File: src/rtl/cpu_types_pkg.sv
// Shared types for the cache/RAM arbiter: bus word, RAM status and grant FSM states.
package cpu_types_pkg;

    typedef logic [31:0] word_t;

    typedef enum logic [1:0] {
        FREE   = 2'd0,
        BUSY   = 2'd1,
        ACCESS = 2'd2,
        ERROR  = 2'd3
    } ramstate_t;

    typedef enum logic [1:0] {
        IDLE = 2'd0,
        IGNT = 2'd1,
        DGNT = 2'd2
    } arb_state_t;

endpackage

File: src/rtl/cache_mem_arbiter_if.sv
// Bundle of icache, dcache and RAM-port signals seen by the arbiter.
interface cache_mem_arbiter_if;
    import cpu_types_pkg::*;

    logic      iREN;
    word_t     iaddr;
    word_t     iload;
    logic      iwait;
    logic      dREN;
    logic      dWEN;
    word_t     daddr;
    word_t     dstore;
    word_t     dload;
    logic      dwait;
    logic      ramREN;
    logic      ramWEN;
    word_t     ramaddr;
    word_t     ramstore;
    word_t     ramload;
    ramstate_t ramstate;

    // Arbiter side: owns the RAM port and the cache wait/load returns.
    modport master (
        input  iREN, iaddr, dREN, dWEN, daddr, dstore, ramload, ramstate,
        output iload, iwait, dload, dwait, ramREN, ramWEN, ramaddr, ramstore
    );

    // Environment side: the two caches plus the RAM.
    modport slave (
        output iREN, iaddr, dREN, dWEN, daddr, dstore, ramload, ramstate,
        input  iload, iwait, dload, dwait, ramREN, ramWEN, ramaddr, ramstore
    );

endinterface

File: src/rtl/arb_watchdog.sv
// Counts granted cycles without RAM ACCESS; pulses timeout and latches a sticky error.
module arb_watchdog #(
    parameter int TIMEOUT = 255
) (
    input  logic CLK,
    input  logic nRST,
    input  logic i_active,
    input  logic i_done,
    output logic o_timeout,
    output logic o_err
);
    localparam int WW = $clog2(TIMEOUT + 1);

    logic [WW-1:0] r_wd_cnt;
    logic          r_err;

    // Fires in the TIMEOUT-th stalled grant cycle so the FSM leaves on that edge.
    assign o_timeout = i_active && !i_done && (r_wd_cnt == WW'(TIMEOUT - 1));
    assign o_err     = r_err;

    always_ff @(posedge CLK or negedge nRST) begin
        if (!nRST) begin
            r_wd_cnt <= '0;
            r_err    <= 1'b0;
        end else begin
            if (!i_active || i_done || o_timeout) begin
                r_wd_cnt <= '0;
            end else begin
                r_wd_cnt <= r_wd_cnt + 1'b1;
            end
            if (o_timeout) begin
                r_err <= 1'b1;
            end
        end
    end

endmodule

File: src/rtl/cache_mem_arbiter.sv
// Arbitrates icache/dcache single-word requests onto one RAM port; dcache first, icache anti-starvation.
module cache_mem_arbiter
    import cpu_types_pkg::*;
#(
    parameter int STARVE_LIMIT = 4,
    parameter int TIMEOUT      = 255
) (
    input  logic                CLK,
    input  logic                nRST,
    cache_mem_arbiter_if.master bus,
    output logic                err
);
    localparam int SW = $clog2(STARVE_LIMIT + 1);

    arb_state_t    r_state;
    arb_state_t    w_next_state;
    logic [SW-1:0] r_starve_cnt;
    logic [SW-1:0] w_starve_next;
    logic          w_dreq;
    logic          w_force_i;
    logic          w_done;
    logic          w_active;
    logic          w_timeout;

    assign w_dreq    = bus.dREN | bus.dWEN;
    assign w_force_i = bus.iREN && (r_starve_cnt == SW'(STARVE_LIMIT));
    assign w_done    = (bus.ramstate == ACCESS);
    assign w_active  = (r_state != IDLE);

    assign bus.iload = bus.ramload;
    assign bus.dload = bus.ramload;

    arb_watchdog #(
        .TIMEOUT (TIMEOUT)
    ) u_watchdog (
        .CLK       (CLK),
        .nRST      (nRST),
        .i_active  (w_active),
        .i_done    (w_done),
        .o_timeout (w_timeout),
        .o_err     (err)
    );

    // NOTE: non-blocking assignments so every register samples pre-edge values.
    always_ff @(posedge CLK or negedge nRST) begin
        if (!nRST) begin
            r_state      <= IDLE;
            r_starve_cnt <= '0;
        end else begin
            r_state      <= w_next_state;
            r_starve_cnt <= w_starve_next;
        end
    end

    always_comb begin
        // NOTE: defaults first, so no branch leaves an output unassigned and infers a latch.
        w_next_state = r_state;
        w_starve_next = r_starve_cnt;
        bus.iwait    = 1'b1;
        bus.dwait    = 1'b1;
        bus.ramREN   = 1'b0;
        bus.ramWEN   = 1'b0;
        bus.ramaddr  = '0;
        bus.ramstore = '0;

        case (r_state)
            IDLE: begin
                if (w_dreq && !w_force_i) begin
                    w_next_state = DGNT;
                end else if (bus.iREN) begin
                    w_next_state = IGNT;
                end
            end

            DGNT: begin
                if (!w_dreq) begin
                    w_next_state = IDLE;
                end else begin
                    bus.ramaddr  = bus.daddr;
                    bus.ramstore = bus.dstore;
                    bus.ramWEN   = bus.dWEN;
                    bus.ramREN   = bus.dREN & ~bus.dWEN;
                    if (w_done) begin
                        bus.dwait    = 1'b0;
                        w_next_state = IDLE;
                        if (!bus.iREN) begin
                            w_starve_next = '0;
                        end else if (r_starve_cnt != SW'(STARVE_LIMIT)) begin
                            w_starve_next = r_starve_cnt + 1'b1;
                        end
                    end
                end
            end

            IGNT: begin
                if (!bus.iREN) begin
                    w_next_state = IDLE;
                end else begin
                    bus.ramaddr = bus.iaddr;
                    bus.ramREN  = 1'b1;
                    if (w_done) begin
                        bus.iwait     = 1'b0;
                        w_next_state  = IDLE;
                        w_starve_next = '0;
                    end
                end
            end

            default: w_next_state = IDLE;
        endcase

        // A stuck transaction is abandoned unacknowledged and re-arbitrated.
        if (w_timeout) begin
            w_next_state = IDLE;
        end
    end

endmodule

File: src/flat_wrapper.sv
// flat-port wrapper written by rule: the top's interface ports become plain ports
module cache_mem_arbiter_flat import cpu_types_pkg::*;
#(
    parameter int STARVE_LIMIT = 4,
    parameter int TIMEOUT      = 255
)
  (CLK, nRST, err, bus_iREN, bus_iaddr, bus_dREN, bus_dWEN, bus_daddr, bus_dstore, bus_ramload, bus_ramstate, bus_iload, bus_iwait, bus_dload, bus_dwait, bus_ramREN, bus_ramWEN, bus_ramaddr, bus_ramstore);
  cache_mem_arbiter_if bus_i ();
  input  logic CLK;
  input  logic nRST;
  output logic err;
  input wire logic [$bits(bus_i.iREN)-1:0] bus_iREN;
  input wire logic [$bits(bus_i.iaddr)-1:0] bus_iaddr;
  input wire logic [$bits(bus_i.dREN)-1:0] bus_dREN;
  input wire logic [$bits(bus_i.dWEN)-1:0] bus_dWEN;
  input wire logic [$bits(bus_i.daddr)-1:0] bus_daddr;
  input wire logic [$bits(bus_i.dstore)-1:0] bus_dstore;
  input wire logic [$bits(bus_i.ramload)-1:0] bus_ramload;
  input wire logic [$bits(bus_i.ramstate)-1:0] bus_ramstate;
  output wire logic [$bits(bus_i.iload)-1:0] bus_iload;
  output wire logic [$bits(bus_i.iwait)-1:0] bus_iwait;
  output wire logic [$bits(bus_i.dload)-1:0] bus_dload;
  output wire logic [$bits(bus_i.dwait)-1:0] bus_dwait;
  output wire logic [$bits(bus_i.ramREN)-1:0] bus_ramREN;
  output wire logic [$bits(bus_i.ramWEN)-1:0] bus_ramWEN;
  output wire logic [$bits(bus_i.ramaddr)-1:0] bus_ramaddr;
  output wire logic [$bits(bus_i.ramstore)-1:0] bus_ramstore;
  assign bus_i.iREN = bus_iREN;
  assign bus_i.iaddr = bus_iaddr;
  assign bus_i.dREN = bus_dREN;
  assign bus_i.dWEN = bus_dWEN;
  assign bus_i.daddr = bus_daddr;
  assign bus_i.dstore = bus_dstore;
  assign bus_i.ramload = bus_ramload;
  assign bus_i.ramstate = bus_ramstate;
  assign bus_iload = bus_i.iload;
  assign bus_iwait = bus_i.iwait;
  assign bus_dload = bus_i.dload;
  assign bus_dwait = bus_i.dwait;
  assign bus_ramREN = bus_i.ramREN;
  assign bus_ramWEN = bus_i.ramWEN;
  assign bus_ramaddr = bus_i.ramaddr;
  assign bus_ramstore = bus_i.ramstore;
  cache_mem_arbiter #(.STARVE_LIMIT(STARVE_LIMIT), .TIMEOUT(TIMEOUT)) u_core (.CLK(CLK), .nRST(nRST), .bus(bus_i), .err(err));
endmodule
File: config.mk
export PLATFORM = asap7
export DESIGN_NAME = cache_mem_arbiter_flat
export DESIGN_NICKNAME = d
export VERILOG_FILES = /design/src/rtl/cpu_types_pkg.sv /design/src/rtl/cache_mem_arbiter_if.sv /design/src/rtl/arb_watchdog.sv /design/src/rtl/cache_mem_arbiter.sv /design/src/flat_wrapper.sv
export SDC_FILE = /design/constraint.sdc
export NUM_CORES = 1
export LEC_CHECK = 0
export BUFFER_PORTS_ARGS = -buffer_cell BUFx2_ASAP7_75t_R
export CELL_PAD_IN_SITES_DETAIL_PLACEMENT = 0
export CELL_PAD_IN_SITES_GLOBAL_PLACEMENT = 2
export CORE_MARGIN = 3
export CORE_UTILIZATION = 16
export CORNER = TC
export DETAILED_ROUTE_END_ITERATION = 6
export GPL_ROUTABILITY_DRIVEN = 0
export PLACE_DENSITY = 0.9
export SLEW_MARGIN = 10
export SYNTH_ARGS = -nofsm -noshare
export SYNTH_HDL_FRONTEND = slang
export SYNTH_SLANG_ARGS = --single-unit
File: constraint.sdc
# times in ps, capacitances in fF
create_clock -name CLK -period 660 [get_ports CLK]
set_clock_uncertainty 20 [all_clocks]
set_input_delay 33 -clock CLK [delete_from_list [all_inputs] [get_ports CLK]]
set_output_delay 33 -clock CLK [all_outputs]
set_load 1 [all_outputs]
==> results of run 1 <==
-- tightest hold or removal path, stage by stage --
cell and delay [ps]:
BUFx2 15, NAND2x1 16, AND4x2 22
-- cells in the mapped netlist --
cell type	instances
AND2x2	35
OR4x2	1
AND4x2	1
BUFx2	75
OR3x1	3
AND5x1	2
TIEHIx1	1
INVx1	11
AO22x1	32
OR4x1	4
AOI21x1	2
OR2x2	3
DFFASRHQNx1	14
AO21x1	6
AND3x1	4
AND3x2	6
OA21x2	3
AND2x4	2
NAND2x1	9
OR2x4	1
XOR2x2	2
OAI21x1	1
AND4x1	3
-- worst paths after layout --
kind | startpoint | end | slack (ps) | cells past startpoint
min in group asynchronous | nRST | u_core.u_watchdog.o_err | 11 | 4
max in group asynchronous | nRST | u_core.r_starve_cnt[1] | 589 | 4
worst max-delay path | u_core.r_state[1] | bus_ramaddr[10] | 205 | 5
worst min-delay path | bus_ramstate[1] | u_core.u_watchdog.r_wd_cnt[0] | 3 | 3
worst min register to register | u_core.u_watchdog.o_err | u_core.u_watchdog.o_err | 36 | 1
worst max register to register | u_core.r_state[1] | u_core.r_starve_cnt[2] | 309 | 5
-- power by group through the flow --
stage	sequential [mW]	clock [mW]	combinational [mW]
4_1_cts	0.0329	0.0214	0.133
3_5_place_dp	0.0334	0	0.132
5_1_grt	0.0332	0.0223	0.138
6_report	0.0329	0.0212	0.130
3_3_place_gp	0.0333	0	0.131
2_1_floorplan	0.0326	0	0.0853
-- state kept, by name, indices dropped and copies added (netlist names) --
register / flops
u_core.u_watchdog.r_wd_cnt: 8
u_core.r_state: 2
u_core.u_watchdog.o_err: 1
u_core.r_starve_cnt: 3
-- per-stage QoR --
stage               utilization  instances  hold slack, ps  area (sq um)
floorplan                     -        234           -8.16          24.5
global placement          0.236        419            21.4          34.1
detailed placement        0.236        419            22.1          34.1
CTS                       0.241        427            3.26          34.9
global route              0.241        427            3.95          34.9
finish                    0.241        427            3.12          34.9
-- cell type report --
class                      count  area share
tap                           88      0.0735
timing repair buffer         176       0.368
tie                           14      0.0175
clock buffer                   4      0.0138
sequential                    14       0.152
inverter                      11      0.0138
multi-input combinational    120       0.362
-- logic make-up after synthesis --
family	count (synthesis)	share of synthesized area
buf+inv	86	0.249
simple gates	74	0.289
compound gates	44	0.225
flops	14	0.222
xor+xnor	2	0.0134
other cells	1	0.00183
-- layer usage --
metal	routed length, um	up-vias	share of wire
M3	389	237	0.32
M6	2	0	0.0016
M1	-	910	-
M5	115	21	0.094
M7	0	-	0
M2	364	1196	0.30
M4	352	130	0.29
==> flow_summary.yaml, run 1 <==
logic_synthesis:
  synth.distinct_cells: 23
  synth_top_area_frac: 0.229
  synthesis.area_sq_um: 23.9
  yosys_register_bits: 14
  synth_top_area_cell: "BUFx2"
  yosysWarnings: 1
  ys_top_cells_by_area: "BUFx2 (23%), DFFASRHQNx1 (22%), AO22x1 (18%)"
  seq_area_frac_synth: 0.222
  avgSynthCellArea_sq_um: 0.108
  syn-instance-count: 221
timing:
  finalHoldViolations: 0
  min_period_ps: 455
  worst_pin_slew_ps: 202
  fmax_mhz: 2200
  tns_ps: 0
  finalMaxSlewViolations: 0
  post-route-period-util: 0.689
  finalWorstSetupSlack_ps: 205
  maxSlewHeadroom: 0.368
  setup_viol: 0
  rsz0062_at_grt: "no"
pwr:
  power_frac_clock: 0.115
  power.net_switching_uw: 73.7
  p_leak_nw: 29.4
  p_int_uw: 110
  p_per_area_mw_per_mm2: 5260
  p_total_uw: 184
  pwr-share-seq: 0.179
  p_comb_frac: 0.706
  swShare: 0.401
  irDropWorstVdd_mv: 1.02
run_status:
  status: "finished, final reports clean"
global_route:
  grt_use_total: 0.0398
  grt_max_degree: 38
  grt_pass1_vias: 2278
  grt_use_m2: 0.0708
  grt_pass1_wl_um: 1590
  grtUsagem3: 0.0591
  grt_busiest_layer: "M2"
  gr-usage-m4: 0.0485
  grt.overflow.total: 0
placement:
  io_buffers: 171
  post-place-ws_ps: 262
  hpwl_um: 1120
cts:
  clk_latency_ps: 49
  cts_made_buffers: 3
  cts.repair.resized: 0
  root_buffer: "BUFx4"
  cts_setup_buffers: 0
  postCtsHoldBufs: 4
  cts_tree: "built"
  clk_pin_slew_ps: 18
  clkSinkCount: 14
  cts_max_level: 1
  cts.path.max_buffers: 2
die:
  die_x_um: 18.2
  dieArea_sq_um: 332
  core_area_sq_um: 145
  rows: 44
  die_h_um: 18.2
  num_io_pins: 268
  start_util: 0.165
worst_setup_path:
  path_delay_family: "buffers and inverters"
  max_stage_delay_ps: 111
  arrival_ps: 402
  path_cells: "INVx1, AND3x1, BUFx3, AO22x1, BUFx2"
  cp-start-kind: "flip-flop"
  crit_slowest_cell: "AND3x1"
  crit_fanout: 37
  crit_buf_inv: 3
  crit_required_ps: 607
  crit_path_end_kind: "primary output"
  critical_path_class: "flip-flop to primary output"
finish:
  final_cell_mix: "BUFx2 (175), AND2x2 (35), AO22x1 (32)"
  area_delta_synth_final_pct: 45.9
  antennaDiodeCount: 0
  multiInputGateArea_sq_um: 12.6
  drive_above_1_share: 0.690
  final_nets: 475
  seqCellArea_sq_um: 5.31
  layout_commonest_cell: "BUFx2"
  fillerInstances: 645
routing:
  drt_iter0_markers: 26
  ant_nets: 0
  drc_errors: 0
  via_per_inst: 5.84
  drt_wl_total_um: 1220
  dr.pass1.iters: 3
  wl_per_cell_um: 2.86
  vias: 2494
worst_hold_path:
  hold_path_class: "primary input to flip-flop"
run:
  maxCapViolations: 0
Note: power is estimated with default switching activity, not from simulation.
==> run 2, diff against run 1 <==
CORE_UTILIZATION = 15   (was 16)
PLACE_DENSITY = 0.86   (was 0.9)
clock period = 420 ps   (was 660 ps; I/O delays follow)
==> flow_summary.yaml, run 2 (synthesized netlist as in run 1, its figures left out) <==
placement:
  io_buffers: 171
  hpwl_um: 1100
timing:
  fmax_mhz: 2870
  worst_pin_slew_ps: 98.0
  maxSlewHeadroom: 0.694
  setup_viol: 0
  finalHoldViolations: 4
  holdWs_ps: -0.479
  min_period_ps: 349
  finalMaxSlewViolations: 0
  rsz0062_at_grt: "no"
  post-route-period-util: 0.831
  tns_ps: 0
run:
  maxCapViolations: 0
worst_setup_path:
  r2r-end: "u_core.r_starve_cnt[2]"
  crit_required_ps: 379
  critical_path_class: "flip-flop to primary output"
  timing.rr.start: "u_core.r_state[1]"
  rr_worst_depth: 6
  cp-start-kind: "flip-flop"
  r2r_setup_slack_ps: 120
  crit_fanout: 35
  arrival_ps: 308
  crit_path_end_kind: "primary output"
routing:
  drt_iter0_markers: 20
  drt_wl_total_um: 1210
  dr.pass1.iters: 3
  wl_per_cell_um: 2.78
  vias: 2496
  ant_nets: 0
  drc_errors: 0
  via_per_inst: 5.74
global_route:
  gr-usage-m4: 0.0474
  grtUsagem3: 0.0510
  grt_pass1_wl_um: 1600
  grt_max_degree: 70
  grt_pass1_vias: 2228
  grt.overflow.total: 0
  grt_use_total: 0.0386
  grt_use_m2: 0.0737
  grt_busiest_layer: "M2"
run_status:
  violations: "negative hold slack"
  status: "complete, but fails checks"
finish:
  top_register: "u_core.u_watchdog.r_wd_cnt"
  largest_register_ffs: 8
  fillerInstances: 648
  final_nets: 481
  layout_commonest_cell: "BUFx2"
  antennaDiodeCount: 0
  reg_top3: "u_core.u_watchdog.r_wd_cnt x8, u_core.r_starve_cnt x3, u_core.r_state x2"
  area_delta_synth_final_pct: 48.3
  final_cell_mix: "BUFx2 (180), AND2x2 (35), AO22x1 (32)"
  final_util: 0.232
  drive_above_1_share: 0.696
cts:
  clk_latency_ps: 50
  clk_pin_slew_ps: 19
  cts_setup_buffers: 0
  root_buffer: "BUFx4"
  cts_max_level: 1
  cts_made_buffers: 3
  cts.path.max_buffers: 2
  cts_tree: "built"
  clkSinkCount: 14
die:
  dieArea_sq_um: 347
  start_util: 0.157
  rows: 45
  die_x_um: 18.6
  die_h_um: 18.6
  num_io_pins: 268
  core_area_sq_um: 153
worst_hold_path:
  hold_path_class: "primary input to async pin"
pwr:
  p_leak_nw: 30.1
  p_per_area_mw_per_mm2: 8230
  irDropWorstVdd_mv: 1.60
==> run 2: changes by cell type in the layout (fill, tap and decap cells not counted) <==
cell	previous run	this run
BUFx2	175	180
BUFx6f	0	1
==> run 2: power breakdown <==
| part | internal [mW] | leakage (nW) | switching, mW | total [mW] |
|---|---|---|---|---|
| combinational | 0.112 | 27.3 | 0.0940 | 0.206 |
| clock | 0.0208 | 0.597 | 0.0131 | 0.0339 |
| sequential | 0.0407 | 2.20 | 0.0114 | 0.0521 |
==> run 2: repair_timing <==
| item | 4_1_cts | 5_1_grt |
|---|---|---|
| endpoints found under the setup margin | 0 | 0 |
| hold buffers | 9 | 0 |
| gates resized for setup | 0 | 0 |
| hold endpoints to repair | 17 | 0 |
==> run 2: metal layers <==
layer | up-vias | wire length [um]
M7 | - | 0
M2 | 1183 | 426
M1 | 922 | -
M6 | 0 | 1
M3 | 248 | 351
M4 | 125 | 306
M5 | 18 | 124
==> run 2: worst max-delay path by stage <==
stage	startpoint	to	cells after the start
CTS	u_core.r_state[0]	bus_ramaddr[8]	5
global placement	u_core.r_state[1]	u_core.r_starve_cnt[2]	6
global route	u_core.r_state[0]	bus_ramaddr[8]	5
floorplan	u_core.u_watchdog.r_wd_cnt[0]	u_core.u_watchdog.r_wd_cnt[7]	5
detailed placement	u_core.r_state[1]	u_core.r_starve_cnt[2]	6
finish	u_core.r_state[0]	bus_ramaddr[5]	5
==> run 2: stage by stage <==
step,hold slack (ps),std cells,setup WS [ps],area [sq um],power [mW]
after floorplan,-20.2,234,139,24.5,0.185
after global placement,9.70,422,122,34.4,0.261
after detailed placement,10.1,422,121,34.4,0.262
after CTS,0.787,435,72.7,35.5,0.297
after global routing,2.07,435,58.4,35.5,0.307
final,-0.479,435,71.2,35.5,0.292
==> run 2: area by class of cell <==
cell class,count,area [sq um],share of cell area
Timing Repair Buffer,182,13.4,0.376
Sequential cell,14,5.31,0.150
Tie cell,14,0.612,0.0173
Clock buffer,4,0.481,0.0136
Inverter,11,0.481,0.0136
Tap cell,90,2.62,0.0740
Multi-Input combinational cell,120,12.6,0.356
==> run 2: worst max-delay path, cell delays in order (launching register included) <==
cell and delay (ps):
DFFASRHQNx1 83, INVx1 30, AND3x1 30, BUFx3 39
AO22x1 41, BUFx2 22
